$ cat src/rtl/booth_mult_unit_pkg.sv
// booth_mult_unit_pkg
// Shared ALU definitions for the Booth multiply path.
//   state_t       : multiplier FSM encoding (IDLE / RUN / DONE)
//   BOOTH_*       : radix-2 Booth recode values of {PL[0], q_m1}
//   CLA_BLOCK     : width of one carry-lookahead building block
package booth_mult_unit_pkg;

  typedef enum logic [1:0] {
    IDLE = 2'b00,
    RUN  = 2'b01,
    DONE = 2'b10
  } state_t;

  // {current multiplier bit, previous multiplier bit}
  localparam logic [1:0] BOOTH_NOP_LO = 2'b00;
  localparam logic [1:0] BOOTH_ADD    = 2'b01;
  localparam logic [1:0] BOOTH_SUB    = 2'b10;
  localparam logic [1:0] BOOTH_NOP_HI = 2'b11;

  localparam int CLA_BLOCK = 8;

endpackage

$ cat src/rtl/booth_mult_unit_cla_adder_w.sv
// cla_block8 / cla_adder_w
// cla_block8 : 8-bit carry-lookahead block with block generate/propagate.
//   a, b  (in, 8) operands      cin (in, 1) carry in
//   sum   (out, 8) sum          bg, bp (out, 1) block generate / propagate
// cla_adder_w: WIDTH+1-bit adder with carry-in, carry-out discarded.
//   a, b  (in, WIDTH+1) operands  cin (in, 1) carry in
//   sum   (out, WIDTH+1) sum
import booth_mult_unit_pkg::*;

module cla_block8 (
  input  logic [7:0] a,
  input  logic [7:0] b,
  input  logic       cin,
  output logic [7:0] sum,
  output logic       bg,
  output logic       bp
);

  logic [7:0] g;
  logic [7:0] p;
  logic [7:0] c;

  assign g = a & b;
  assign p = a ^ b;

  // Each internal carry is the flattened sum-of-products of earlier
  // generates and the carry-in, so no carry ripples inside the block.
  always_comb begin
    logic term;
    c    = '0;
    bg   = 1'b0;
    term = 1'b0;
    c[0] = cin;
    for (int i = 1; i < 8; i++) begin
      term = cin;
      for (int k = 0; k < i; k++) term = term & p[k];
      c[i] = term;
      for (int j = 0; j < i; j++) begin
        term = g[j];
        for (int k = j + 1; k < i; k++) term = term & p[k];
        c[i] = c[i] | term;
      end
    end
    for (int j = 0; j < 8; j++) begin
      term = g[j];
      for (int k = j + 1; k < 8; k++) term = term & p[k];
      bg = bg | term;
    end
  end

  assign bp  = &p;
  assign sum = p ^ c;

endmodule

module cla_adder_w #(
  parameter int WIDTH = 32
) (
  input  logic [WIDTH:0] a,
  input  logic [WIDTH:0] b,
  input  logic           cin,
  output logic [WIDTH:0] sum
);

  localparam int NBLK = WIDTH / CLA_BLOCK;

  logic [NBLK:0]   bc;
  logic [NBLK-1:0] bg;
  logic [NBLK-1:0] bp;

  assign bc[0] = cin;

  // Blocks are chained through their group generate/propagate terms.
  for (genvar k = 0; k < NBLK; k++) begin : g_blk
    cla_block8 u_blk (
      .a   (a[k*CLA_BLOCK +: CLA_BLOCK]),
      .b   (b[k*CLA_BLOCK +: CLA_BLOCK]),
      .cin (bc[k]),
      .sum (sum[k*CLA_BLOCK +: CLA_BLOCK]),
      .bg  (bg[k]),
      .bp  (bp[k])
    );
    assign bc[k+1] = bg[k] | (bp[k] & bc[k]);
  end

  // Guard bit: a single full adder whose carry-out is dropped.
  assign sum[WIDTH] = a[WIDTH] ^ b[WIDTH] ^ bc[NBLK];

endmodule

$ cat src/rtl/booth_mult_unit.sv
// booth_mult_unit
// Sequential radix-2 Booth signed multiplier, one add/sub-and-shift per clock.
//   clock, reset     : clock and synchronous active-high reset
//   ctrl_MULT        : start strobe; operands sampled whenever it is high
//   data_operandA/B  : multiplicand / multiplier, two's complement
//   data_result      : low WIDTH bits of the signed product
//   data_exception   : product does not fit in WIDTH signed bits
//   data_resultRDY   : one-cycle strobe when a new result is presented
// WIDTH must be a multiple of 8 and at least 8.
import booth_mult_unit_pkg::*;

module booth_mult_unit #(
  parameter int WIDTH = 32
) (
  input  logic             clock,
  input  logic             reset,
  input  logic             ctrl_MULT,
  input  logic [WIDTH-1:0] data_operandA,
  input  logic [WIDTH-1:0] data_operandB,
  output logic [WIDTH-1:0] data_result,
  output logic             data_exception,
  output logic             data_resultRDY
);

  localparam int            CW        = $clog2(WIDTH + 1);
  localparam logic [CW-1:0] LAST_STEP = CW'(WIDTH - 1);

  state_t           state;
  state_t           state_next;
  logic [WIDTH-1:0] m;
  logic [WIDTH:0]   acc;
  logic [WIDTH-1:0] pl;
  logic             q_m1;
  logic [CW-1:0]    cnt;

  logic [WIDTH:0]   m_ext;
  logic [WIDTH:0]   addend;
  logic             add_cin;
  logic [WIDTH:0]   sum;
  logic [WIDTH:0]   acc_sh;
  logic [WIDTH-1:0] pl_sh;
  logic             finish;

  // Booth recode: subtraction is ~M with carry-in 1 through the same adder,
  // so there is only one WIDTH+1-bit adder on the step path.
  always_comb begin
    m_ext   = {m[WIDTH-1], m};
    addend  = '0;
    add_cin = 1'b0;
    case ({pl[0], q_m1})
      BOOTH_ADD: addend = m_ext;
      BOOTH_SUB: begin
        addend  = ~m_ext;
        add_cin = 1'b1;
      end
      BOOTH_NOP_LO, BOOTH_NOP_HI: addend = '0;
      default: addend = '0;
    endcase
  end

  cla_adder_w #(.WIDTH(WIDTH)) u_adder (
    .a   (acc),
    .b   (addend),
    .cin (add_cin),
    .sum (sum)
  );

  // Arithmetic right shift of {ACC', PL, q_m1}; the guard bit replicates.
  assign acc_sh = {sum[WIDTH], sum[WIDTH:1]};
  assign pl_sh  = {sum[0], pl[WIDTH-1:1]};

  // Next state; a start strobe overrides everything, including a finishing
  // step, so an aborted operation never raises the ready strobe.
  always_comb begin
    state_next = state;
    finish     = 1'b0;
    case (state)
      IDLE: state_next = IDLE;
      RUN: begin
        if (cnt == LAST_STEP) begin
          state_next = DONE;
          finish     = 1'b1;
        end
      end
      DONE:    state_next = IDLE;
      default: state_next = IDLE;
    endcase
    if (ctrl_MULT) begin
      state_next = RUN;
      finish     = 1'b0;
    end
  end

  // State register.
  always_ff @(posedge clock) begin
    if (reset) begin
      state <= IDLE;
    end else begin
      state <= state_next;
    end
  end

  // Multiplier datapath: load on start, one Booth step per RUN cycle.
  always_ff @(posedge clock) begin
    if (reset) begin
      m    <= '0;
      acc  <= '0;
      pl   <= '0;
      q_m1 <= 1'b0;
      cnt  <= '0;
    end else if (ctrl_MULT) begin
      m    <= data_operandA;
      acc  <= '0;
      pl   <= data_operandB;
      q_m1 <= 1'b0;
      cnt  <= '0;
    end else if (state == RUN) begin
      acc  <= acc_sh;
      pl   <= pl_sh;
      q_m1 <= pl[0];
      cnt  <= cnt + 1'b1;
    end
  end

  // Result registers only change on a finishing step; the product fits
  // exactly when the upper half is a pure sign extension of the lower half.
  always_ff @(posedge clock) begin
    if (reset) begin
      data_result    <= '0;
      data_exception <= 1'b0;
      data_resultRDY <= 1'b0;
    end else begin
      data_resultRDY <= finish;
      if (finish) begin
        data_result    <= pl_sh;
        data_exception <= (acc_sh[WIDTH-1:0] != {WIDTH{pl_sh[WIDTH-1]}});
      end
    end
  end

endmodule

$ cat config.mk
export PLATFORM = ihp-sg13g2
export DESIGN_NAME = booth_mult_unit
export DESIGN_NICKNAME = d
export VERILOG_FILES = /design/src/rtl/booth_mult_unit_pkg.sv /design/src/rtl/booth_mult_unit_cla_adder_w.sv /design/src/rtl/booth_mult_unit.sv
export SDC_FILE = /design/constraint.sdc
export NUM_CORES = 1
export LEC_CHECK = 0
export BUFFER_PORTS_ARGS = -buffer_cell sg13g2_buf_4
export CAP_MARGIN = 20
export CORE_MARGIN = 22
export CORE_UTILIZATION = 50
export CTS_CLUSTER_SIZE = 4
export DETAILED_ROUTE_END_ITERATION = 16
export GPL_TIMING_DRIVEN = 0
export PLACE_DENSITY = 0.7
export SYNTH_ARGS = -nofsm -noshare
export SYNTH_HDL_FRONTEND = slang
export SYNTH_SLANG_ARGS = --single-unit
$ cat constraint.sdc
create_clock -name clock -period 4.1 [get_ports clock]
set_clock_uncertainty 0.15 [all_clocks]
set_input_delay 0.82 -clock clock [delete_from_list [all_inputs] [get_ports clock]]
set_output_delay 0.82 -clock clock [all_outputs]
set_load 0.01 [all_outputs]
# == Yosys cells after proc, flatten, opt, wreduce, memory -nomap -nowiden ==
# Cells that the tools add are included.
# word_totals
regBits,139
in_bits,67
output_inout_bits,34
wordCells,341
# classes
addsub,1
n_eq_ne,7
muxes,10
bitwise,304
n_reduce_logical,9
# ops
op,count
AND 1 bit,144
OR 1 bit,144
one-hot mux 33 bit (3 select lines),1
two-way mux 32 bit,2
bitwise XOR 8 bit,8
NOT 33 bit,1
AND 8 bit,4
!= test 32 bit,1
AND reduction 8 bit,4
two-way mux 1 bit,7
adder 6 x 1 -> 6 bit (second input constant),1
== test 6 x 5 -> 1 bit (second input constant),1
== test 2 x 1 -> 1 bit (second input constant),2
== test 2 bit (second input constant),2
OR reduction 2 bit,2
!= test 3 bit (second input constant),1
OR reduction 3 bit,1
logical NOT 2 bit,1
nonzero test 2 bit,1
bitwise XOR 1 bit,2
NOT 1 bit,1

# == Depth between registers and ports, before layout ==
# Gate-level depths: netlist of the first run.
# depth
depth_word,39
mapped_depth,25
depth_no_buf,16

# == By module ==
# From an unflattened synthesis of the first run, not the netlist that was laid out.
# hier_totals
hier_cells,1120
area_unflattened_um2,15763.2
# by_module_without_submodules
module,instances,cells_each,area_per_inst_um2,seq_area_each_um2
booth_mult_unit,1,784,12185.5,6809.4
cla_block8,4,80,854.5,0.0
cla_adder_w,1,16,159.7,0.0

# == Worst setup path before layout of the first run ==
# No wires, ideal clock.
# synth_timing
path_kind,register to register
start,register pl[0]
end,register data_exception
setup_time_ps,122
arrival_ps,2680
t_required_ps,3828
slack_ps,1148
stages_incl_launch_ff,23
path_buffers,6
synth_period_minus_slack_ps,2952
path_cell_list,dfrbpq_1 buf_8 nand2b_1 buf_8 mux2_1 xnor2_1 nand4_1 buf_2 nor3_1 and3_1 buf_2 o21ai_1 a221oi_1 buf_4 a21o_1 a21o_1 buf_4 and4_1 nor4_1 a21oi_1 nand4_1 o21ai_1 nor3_2
# synth_via
elab_chain_len,39
elab_cells_between_ends,314
cone_classes,eq/ne: 4; mux: 2; bitwise: 302; reduce/logical: 6
# synth_lines
item,line,text
from (decl),booth_mult_unit.sv:32,logic [WIDTH-1:0] pl;
from (signal assigned),booth_mult_unit.sv:114,pl <= data_operandB;
from (signal assigned),booth_mult_unit.sv:119,pl <= pl_sh;
== test 2 bit or logical NOT 2 bit (tied branches),booth_mult_unit.sv:50,"case ({pl[0], q_m1})"
OR reduction 2 bit,booth_mult_unit.sv:50,
one-hot mux 33 bit (3 select lines),booth_mult_unit.sv:50,
AND 8 bit or bitwise XOR 8 bit (tied branches),"booth_mult_unit_cla_adder_w.sv:23, booth_mult_unit_cla_adder_w.sv:24",
AND 1 bit (6 in a row),"booth_mult_unit_cla_adder_w.sv:40, booth_mult_unit_cla_adder_w.sv:46",
AND 1 bit,booth_mult_unit_cla_adder_w.sv:46,for (int k = j + 1; k < 8; k++) term = term & p[k];
OR 1 bit (7 in a row),booth_mult_unit_cla_adder_w.sv:47,bg = bg | term;
OR 1 bit,booth_mult_unit_cla_adder_w.sv:83,assign bc[k+1] = bg[k] | (bp[k] & bc[k]);
AND 1 bit,booth_mult_unit_cla_adder_w.sv:83,
OR 1 bit,booth_mult_unit_cla_adder_w.sv:83,
AND 1 bit,booth_mult_unit_cla_adder_w.sv:83,
OR 1 bit,booth_mult_unit_cla_adder_w.sv:83,
AND 1 bit (7 in a row),booth_mult_unit_cla_adder_w.sv:36,for (int k = 0; k < i; k++) term = term & p[k];
OR 1 bit (7 in a row),booth_mult_unit_cla_adder_w.sv:41,c[i] = c[i] | term;
bitwise XOR 8 bit,booth_mult_unit_cla_adder_w.sv:52,assign sum = p ^ c;
!= test 32 bit (*),booth_mult_unit.sv:136,data_exception <= (acc_sh[WIDTH-1:0] != {WIDTH{pl_sh[WIDTH-1]}});
to (signal assigned),booth_mult_unit.sv:136,
to (decl),booth_mult_unit.sv:21,"output logic data_exception,"
# Mark *: on every way between the ends. The rest lies on a longest branch, timed or not.
# A chain may end at the register's enable or synchronous reset.

# == Final worst setup path of the first run ==
# layout_timing
start,register q_m1
end,register data_exception
# layout_via
elab_chain_len,39
elab_cells_between_ends,314
cone_classes,eq/ne: 4; mux: 2; bitwise: 302; reduce/logical: 6
# layout_lines
item,line,text
from (decl),booth_mult_unit.sv:33,logic q_m1;
from (signal assigned),booth_mult_unit.sv:120,q_m1 <= pl[0];
== test 2 bit or logical NOT 2 bit (tied branches),booth_mult_unit.sv:50,
OR reduction 2 bit,booth_mult_unit.sv:50,
one-hot mux 33 bit (3 select lines),booth_mult_unit.sv:50,
AND 8 bit or bitwise XOR 8 bit (tied branches),"booth_mult_unit_cla_adder_w.sv:23, booth_mult_unit_cla_adder_w.sv:24",
AND 1 bit (6 in a row),"booth_mult_unit_cla_adder_w.sv:40, booth_mult_unit_cla_adder_w.sv:46",
AND 1 bit,booth_mult_unit_cla_adder_w.sv:46,
OR 1 bit (7 in a row),booth_mult_unit_cla_adder_w.sv:47,
OR 1 bit,booth_mult_unit_cla_adder_w.sv:83,
AND 1 bit,booth_mult_unit_cla_adder_w.sv:83,
OR 1 bit,booth_mult_unit_cla_adder_w.sv:83,
AND 1 bit,booth_mult_unit_cla_adder_w.sv:83,
OR 1 bit,booth_mult_unit_cla_adder_w.sv:83,
AND 1 bit (7 in a row),booth_mult_unit_cla_adder_w.sv:36,
OR 1 bit (7 in a row),booth_mult_unit_cla_adder_w.sv:41,
bitwise XOR 8 bit,booth_mult_unit_cla_adder_w.sv:52,
!= test 32 bit (*),booth_mult_unit.sv:136,
# Marked as above.

==> results.py, run 1 <==
metrics = {
    "synth": {
        "synthesis.area_um2": 18600,
        "synth_most_common_cell": "nand2_1",
        "syn_avg_cell_area_um2": 13.29,
        "synth_cell_types": 35,
        "ys_seq_elements": 139,
        "synth_warnings": 1,
        "seq_area_frac_synth_pct": 36.61,
        "synth_cells": 1400,
        "yosysTopAreaCell": "dfrbpq_1",
        "synth_area_leaders": "dfrbpq_1 (37%), a21oi_1 (9.9%), nand2_1 (8.9%)",
        "synthTopCellsByCount": "nand2_1 (229), a21oi_1 (202), nor2_1 (143)",
        "synth_top_area_share_pct": 36.61,
        "synth_flop_cell": "dfrbpq_1",
    },
    "power": {
        "power_density_nw_per_um2": 169.4,
        "ir_drop_v": 0.003273,
        "p_leak_nw": 943.1,
        "finalPower_mw": 3.967,
    },
    "final_layout": {
        "drive_above_1_share_pct": 11.91,
        "fin_nets": 1847,
        "finalInstanceArea_um2": 23420,
        "area_growth_pct": 25.90,
        "antennaDiodeCount": 0,
        "n_fill_cell": 1948,
    },
    "detailed_routing": {
        "drt_first_pass_iters": 5,
        "route.metal3.wl_um": 19600,
        "num_vias": 10720,
        "drt_first_iter_violations": 764,
        "vias_per_cell": 5.990,
        "metal2_length_um": 23940,
        "route.metal4.wl_um": 2680,
        "wl_per_cell_um": 25.87,
        "wl_um": 46290,
        "post-route-drc-count": 0,
        "antenna_left": 0,
    },
    "placed_design": {
        "port_buffers": 99,
        "hpwl_um": 36940,
        "place_ws_ns": -0.6613,
        "placed_cell_area_um2": 21650,
        "gp_congestion": 0.5384,
    },
    "clock_tree": {
        "clk_latency_ns": 0.37,
        "numCtsBuffers": 49,
        "root_buffer": "buf_8",
        "cts_tree": "done",
        "cts_sinks": 139,
        "clk_pin_slew_ns": 0.03,
        "cts_hold_buf": 0,
        "clockBufferDepth": 3,
        "htreeDepth": 5,
    },
    "sta": {
        "fanout_violations": 1,
        "fin_crit_ns": 3.862,
        "tns_ns": 0,
        "slew_headroom_pct": 80.67,
        "finalHoldViolations": 0,
        "worst_pin_slew_ns": 0.4846,
        "max_freq_mhz": 258.9,
        "setup_viol": 0,
        "holdWs_ns": 0.1501,
        "period_share_pct": 94.19,
        "setup_ws_ns": 0.2381,
        "rsz0062_at_grt": "no",
        "finalMaxSlewViolations": 0,
    },
    "grt": {
        "gr-usage-all-layers_pct": 11.03,
        "grt_max_degree": 17,
        "grt_first_pass_wirelength_um": 71470,
        "antenna_found_initial": 0,
        "grt_pass1_vias": 10630,
        "overflow": 0,
    },
    "floorplan": {
        "initial_core_util_pct": 51.13,
        "die_x_um": 236.9,
        "core_area_um2": 36380,
        "die_y_um": 236.9,
        "dieArea_um2": 56110,
        "nWellTaps": 0,
        "ioPinCount": 101,
        "rows": 50,
    },
    "setup_path": {
        "worst_setup_path_end_kind": "flip-flop",
        "required_ns": 4.20,
        "criticalPathCategory": "reg2reg",
        "slowest_delay_ns": 0.21,
        "crit_path_start_kind": "flip-flop",
        "arrival_ns": 3.96,
        "ff2ff_setup_slack_ns": 0.24,
        "path_max_fanout": 8,
        "crit_slowest_cell": "o21ai_1",
    },
    "outcome": {
        "violations": "max-fanout violations",
        "status": "finished with violations",
    },
    "hold_path": {
        "min_path_type": "reg2reg",
    },
    "flow_run": {
        "drv_cap": 0,
    },
}
critical path: cells and delay by family, from the launching register on:
family	cells	cell delay (ns)
compound gates	10	1.39
buf+inv	11	1.31
flops	1	0.19
simple gates	6	0.68
cells by family (layout without fill, tap and decap cells):
logic type,Yosys count,in the layout,synth area share (%)
buf+inv,179,430,7.902
other cells,1,139,0.03902
mux,27,27,3.171
xor+xnor,56,56,4.371
compound gates,351,351,18.66
flops,139,139,36.61
simple gates,647,647,29.24
cell type report:
cell class / count / area [um^2] / area share [%]
buffer: 144 / 1286 / 5.494
clock buffer: 49 / 1504 / 6.423
clock inverter: 11 / 59.88 / 0.2557
inverter: 35 / 190.5 / 0.8136
multi-input combinational: 1081 / 10360 / 44.23
sequential: 139 / 6809 / 29.08
tie: 139 / 1009 / 4.308
timing repair buffer: 191 / 2201 / 9.399
state kept, by name (all words and copies together) (netlist names):
name            flops
data_result        32
data_exception      1
data_resultRDY      1
acc                32
q_m1                1
pl                 32
m                  32
state               2
cnt                 6
path summary, 6_finish.rpt:
check                   from               to  cells past startpoint
max                     q_m1   data_exception                     27
min          data_result[12]  data_result[12]                      2
max reg2reg             q_m1   data_exception                     27
min reg2reg  data_result[12]  data_result[12]                      2
layer usage:
layer / global-route usage (%) / vias up / share of wire (%)
Metal5: 0 / - / 0.13
Metal4: 0.4823 / 4 / 5.8
Metal2: 28.22 / 4858 / 52
Metal1: - / 5487 / -
Metal3: 16.75 / 368 / 42
stage by stage:
step	util, %	cells
4_1_cts	63.95	1784
5_1_grt	64.37	1789
3_5_place_dp	59.51	1721
6_report	64.37	1789
3_3_place_gp	57.83	1637
2_1_floorplan	-	1538
what timing repair did:
item	4_1_cts	5_1_grt
endpoints found under the setup margin	9	5
setup buffers	3	5
gates cloned	0	0
gates resized for setup	15	20
pin swaps	2	7
report_power, final:
group	total, mW	internal (mW)	switching [mW]
sequential	1.90	1.88	0.0154
clock	1.69	1.16	0.527
combinational	0.375	0.156	0.219
placed cells by master (no fill, tap or decap), types with 26 or more instances in the layout:
master and n:
nor2b_1 35, tiehi 139, nor2_1 143, a21oi_1 200
buf_8 44, nand2b_1 55, xnor2_1 43, nand2_1 229
nor3_1 26, buf_1 183, inv_1 46, and2_1 47
buf_4 114, dfrbpq_1 139, a22oi_1 41, buf_2 27
o21ai_1 61
Power figures use the tool's default switching activity.
==> run 2, diff against run 1 <==
CORE_MARGIN = 20   (was 22)
clock period = 4 ns   (was 4.1 ns; I/O delays follow)
==> results.py, run 2 (synthesis results as in run 1) <==
metrics = {
    "sta": {
        "fanout_violations": 1,
        "finalMaxSlewViolations": 0,
        "finalHoldViolations": 0,
        "setup_viol": 0,
        "tns_ns": 0,
        "slew_headroom_pct": 83.48,
        "setup_ws_ns": 0.2142,
        "period_share_pct": 94.65,
        "max_freq_mhz": 264.1,
        "holdWs_ns": 0.1491,
        "fin_crit_ns": 3.786,
        "worst_pin_slew_ns": 0.4143,
    },
    "power": {
        "finalPower_mw": 4.063,
        "internal-power_mw": 3.285,
        "p_switching_uw": 776.8,
        "p_clk_share_pct": 42.6,
        "ir_drop_v": 0.003390,
        "p_leak_nw": 934.6,
        "seqPwrFrac_pct": 47.9,
        "switching_share_pct": 19.12,
        "power_density_nw_per_um2": 173.2,
        "combinationalPowerShare_pct": 9.4,
    },
    "grt": {
        "grt.metal3_usage_pct": 17.04,
        "gr-usage-all-layers_pct": 11.11,
        "busiest_layer": "Metal2",
        "overflow": 0,
        "gr-usage-metal2_pct": 28.55,
        "metal4_usage_pct": 0.1529,
        "antenna_found_initial": 0,
        "grt_first_pass_wirelength_um": 70660,
        "grt_pass1_vias": 10380,
        "grt_max_degree": 17,
    },
    "placed_design": {
        "port_buffers": 99,
        "placed_cell_area_um2": 21650,
        "place_ws_ns": -0.7034,
        "hpwl_um": 36500,
        "gp_congestion": 0.5417,
        "dp.cells": 1721,
    },
    "detailed_routing": {
        "num_vias": 10660,
        "vias_per_cell": 5.944,
        "wl_per_cell_um": 25.34,
        "antenna_left": 0,
        "drt_first_iter_violations": 608,
        "drt_first_pass_iters": 5,
        "post-route-drc-count": 0,
        "wl_um": 45430,
    },
    "clock_tree": {
        "cts_hold_buf": 0,
        "numCtsBuffers": 49,
        "cts_sinks": 139,
        "clk_latency_ns": 0.37,
        "clk_pin_slew_ns": 0.03,
        "clockBufferDepth": 3,
        "root_buffer": "buf_8",
        "cts_tree": "done",
        "htreeDepth": 5,
    },
    "floorplan": {
        "initial_core_util_pct": 51.13,
        "die_x_um": 232.9,
        "rows": 50,
        "die_y_um": 232.9,
        "nWellTaps": 0,
        "dieArea_um2": 54230,
        "core_area_um2": 36380,
        "ioPinCount": 101,
    },
    "setup_path": {
        "criticalPathCategory": "reg2reg",
        "crit_path_start_kind": "flip-flop",
        "worst_setup_path_end_kind": "flip-flop",
        "required_ns": 4.10,
        "arrival_ns": 3.88,
        "path_max_fanout": 8,
    },
    "final_layout": {
        "mostFrequentLayoutCells": "nand2_1 (229), a21oi_1 (200), buf_1 (186)",
        "final_common_cell": "nand2_1",
        "fin_nets": 1851,
        "finalInstanceArea_um2": 23460,
        "area_growth_pct": 26.11,
        "utilization_pct": 64.48,
        "antennaDiodeCount": 0,
        "instances_no_fill": 1793,
        "drive_above_1_share_pct": 11.99,
    },
    "hold_path": {
        "min_path_type": "reg2reg",
    },
    "flow_run": {
        "drv_cap": 0,
    },
    "outcome": {
        "status": "finished with violations",
        "violations": "max-fanout violations",
    },
}
[run 2: routing by layer]
layer,vias up,wire [um],share of wire (%)
Metal1,5492,-,-
Metal2,4818,23660,52
Metal3,348,19460,43
Metal4,0,2301,5.1
Metal5,-,0,0
[run 2: worst max-delay path, cell delays in order (launching register included)]
cell and delay [ns]:
dfrbpq_1 0.19, buf_8 0.09, buf_2 0.13, nor2b_2 0.07
buf_8 0.10, buf_8 0.07, buf_2 0.13, buf_2 0.14
buf_4 0.15, buf_1 0.16, buf_4 0.19, buf_1 0.14
buf_4 0.17, o21ai_1 0.10, xor2_1 0.08, buf_1 0.15
buf_2 0.19, nand3_1 0.11, nor4_1 0.17, and3_1 0.16
mux2_1 0.10, nand4_1 0.11, buf_2 0.12, nor3_2 0.07
nand4_1 0.18, o21ai_1 0.17, nor3_2 0.06
[run 2: final timing paths]
| check | startpoint | slack (ns) | end | cells past startpoint |
|---|---|---|---|---|
| setup / recovery | pl[0] | 0.21 | data_exception | 26 |
| hold / removal | data_result[9] | 0.15 | data_result[9] | 2 |
| setup reg to reg | pl[0] | 0.21 | data_exception | 26 |
| hold reg to reg | data_result[9] | 0.15 | data_result[9] | 2 |
[run 2: what timing repair did]
| item | CTS | global route |
|---|---|---|
| gates resized for setup | 18 | 19 |
| cloned | 0 | 0 |
| pin swaps | 1 | 9 |
| endpoints found under the setup margin | 9 | 7 |
| setup buffers | 3 | 10 |
[run 2: cell type report]
| type | instances | area [um^2] |
|---|---|---|
| timing repair buffer | 196 | 2239 |
| clock buffer | 49 | 1504 |
| multi-input combinational | 1081 | 10370 |
| clock inverter | 11 | 59.88 |
| tie | 139 | 1009 |
| inverter | 35 | 190.5 |
| sequential | 139 | 6809 |
| buffer | 143 | 1279 |
| fill | 1958 | 12920 |
[run 2: power groups by stage]
stage,sequential [mW],clock (mW),combinational [mW]
2_1_floorplan,1.96,0,0.244
3_3_place_gp,1.96,0,0.344
3_5_place_dp,1.96,0,0.371
4_1_cts,1.95,1.74,0.375
5_1_grt,1.95,1.81,0.424
6_report,1.95,1.73,0.383
==> run 3, diff against run 2 <==
PLACE_DENSITY = 0.71   (was 0.7)
SYNTH_HIERARCHICAL = 1   (was unset)
==> results.py, run 3 <==
metrics = {
    "outcome": {
        "status": "finished with violations",
        "violations": "max-fanout violations",
    },
    "synth": {
        "syn_avg_cell_area_um2": 14.07,
        "synth_top_area_share_pct": 43.20,
        "synth_most_common_cell": "nand2_1",
        "synth_cells": 1120,
        "synthesis.area_um2": 15760,
        "synthTopCellsByCount": "nand2_1 (338), a21oi_1 (181), dfrbpq_1 (139)",
        "synth_cell_types": 32,
        "seq_area_frac_synth_pct": 43.20,
        "synth_warnings": 8,
        "synth_flop_cell": "dfrbpq_1",
        "yosysTopAreaCell": "dfrbpq_1",
        "synth_area_leaders": "dfrbpq_1 (43%), nand2_1 (16%), a21oi_1 (10%)",
        "ys_seq_elements": 139,
    },
    "clock_tree": {
        "cts_sinks": 139,
        "root_buffer": "buf_8",
        "numCtsBuffers": 49,
        "htreeDepth": 5,
        "clk_latency_ns": 0.37,
        "cts_hold_buf": 0,
        "clockBufferDepth": 3,
        "cts_tree": "done",
        "clk_pin_slew_ns": 0.03,
    },
    "setup_path": {
        "slowest_delay_ns": 0.23,
        "required_ns": 4.09,
        "arrival_ns": 3.88,
        "worst_setup_path_end_kind": "flip-flop",
        "crit_path_start_kind": "flip-flop",
        "path_max_fanout": 8,
        "criticalPathCategory": "reg2reg",
        "crit_slowest_cell": "a221oi_1",
    },
    "grt": {
        "overflow": 0,
        "antenna_found_initial": 0,
        "grt_max_degree": 17,
        "gr-usage-all-layers_pct": 10.26,
        "grt_first_pass_wirelength_um": 56780,
        "grt_pass1_vias": 8449,
    },
    "final_layout": {
        "area_growth_pct": 29.90,
        "drive_above_1_share_pct": 13.55,
        "fin_nets": 1556,
        "n_fill_cell": 1595,
        "antennaDiodeCount": 0,
        "final_common_cell": "nand2_1",
        "mostFrequentLayoutCells": "nand2_1 (338), a21oi_1 (180), dfrbpq_1 (139), tiehi (139), buf_4 (112)",
    },
    "detailed_routing": {
        "drt_first_iter_violations": 448,
        "wl_per_cell_um": 24.70,
        "num_vias": 8670,
        "antenna_left": 0,
        "vias_per_cell": 5.788,
        "drt_first_pass_iters": 5,
        "post-route-drc-count": 0,
        "wl_um": 37010,
    },
    "placed_design": {
        "port_buffers": 99,
        "gp_congestion": 0.5442,
        "hpwl_um": 29210,
    },
    "power": {
        "ir_drop_v": 0.01057,
        "p_leak_nw": 761.7,
        "power_density_nw_per_um2": 192.5,
    },
    "sta": {
        "holdWs_ns": 0.1496,
        "period_share_pct": 94.76,
        "finalHoldViolations": 0,
        "tns_ns": 0,
        "finalMaxSlewViolations": 0,
        "slew_headroom_pct": 85.61,
        "setup_viol": 0,
        "fanout_violations": 1,
        "fin_crit_ns": 3.790,
        "max_freq_mhz": 263.8,
        "worst_pin_slew_ns": 0.3609,
    },
    "floorplan": {
        "die_y_um": 217.6,
        "nWellTaps": 0,
        "core_area_um2": 30800,
        "ioPinCount": 101,
        "die_x_um": 217.6,
        "dieArea_um2": 47330,
        "rows": 46,
        "initial_core_util_pct": 51.18,
    },
    "flow_run": {
        "drv_cap": 0,
    },
    "hold_path": {
        "min_path_type": "reg2reg",
    },
}
-- run 3: cell count changes after synthesis, moves of 16 or more --
| cell | change |
|---|---|
| buf_1 | -72 |
| mux2_1 | -18 |
| nand2b_1 | -46 |
| xor2_1 | +16 |
| a21oi_1 | -21 |
| and2_1 | -37 |
| nand2_1 | +109 |
| a22oi_1 | -33 |
| nor2_1 | -69 |
| nor2b_1 | -33 |
-- run 3: worst max-delay path: cells and delay by family, from the launching register on --
| kind | cells | cell delay, ns |
|---|---|---|
| simple gates | 12 | 1.65 |
| flops | 1 | 0.19 |
| compound gates | 8 | 1.04 |
| buf+inv | 5 | 0.63 |
-- run 3: cell families after synthesis --
group                  synth area share (%)
XOR/XNOR                              6.538
AND/OR/NAND/NOR                       26.08
flip-flops                            43.20
other                               0.04604
multiplexers                         0.4604
AO/OA/AOI/OAI                         18.74
buffers and inverters                 4.938
-- run 3: final cells by class --
cell class / instances / area (um^2) / share of cell area, %
Clock buffer: 49 / 1504 / 7.345
Inverter: 22 / 119.8 / 0.5848
Buffer: 65 / 673.1 / 3.287
Sequential cell: 139 / 6809 / 33.25
Timing Repair Buffer: 181 / 2083 / 10.17
Clock inverter: 11 / 59.88 / 0.2924
Multi-Input combinational cell: 892 / 8219 / 40.14
Tie cell: 139 / 1009 / 4.926
-- run 3: what timing repair did --
action                     4_1_cts  5_1_grt
resized for setup                5       23
setup buffers                    6       20
setup endpoints to repair        1        1
pin swaps                        4       13
-- run 3: path summary, 6_finish.rpt --
path,start,endpoint,slack (ns),cells past startpoint
min,data_result[2],data_result[2],0.15,2
max reg2reg,q_m1,data_exception,0.21,25
min reg2reg,data_result[2],data_result[2],0.15,2
max,q_m1,data_exception,0.21,25
-- run 3: stage by stage --
step                cell area, um^2  utilization, %  instances  power, mW  setup WS [ns]
global route                  20480           66.49       1498      4.053       -0.03840
finish                        20480           66.49       1498      3.942         0.2097
CTS                           20230           65.68       1479      3.942        0.01091
detailed placement            18610           60.42       1413      2.232        -0.1314
global placement              18200           59.10       1357      2.211        0.04334
floorplan                     16770               -       1258      2.122         0.8499
-- run 3: routing by layer --
metal	vias to the layer above	global-route usage, %	wire (um)
Metal1	4546	-	-
Metal5	-	0.05094	52
Metal3	216	15.43	15630
Metal2	3904	26.47	19970
Metal4	4	0.3516	1358
-- run 3: power breakdown --
group	internal, mW	total [mW]	switching, mW
combinational	0.110	0.284	0.174
sequential	1.93	1.95	0.0205
clock	1.19	1.71	0.515
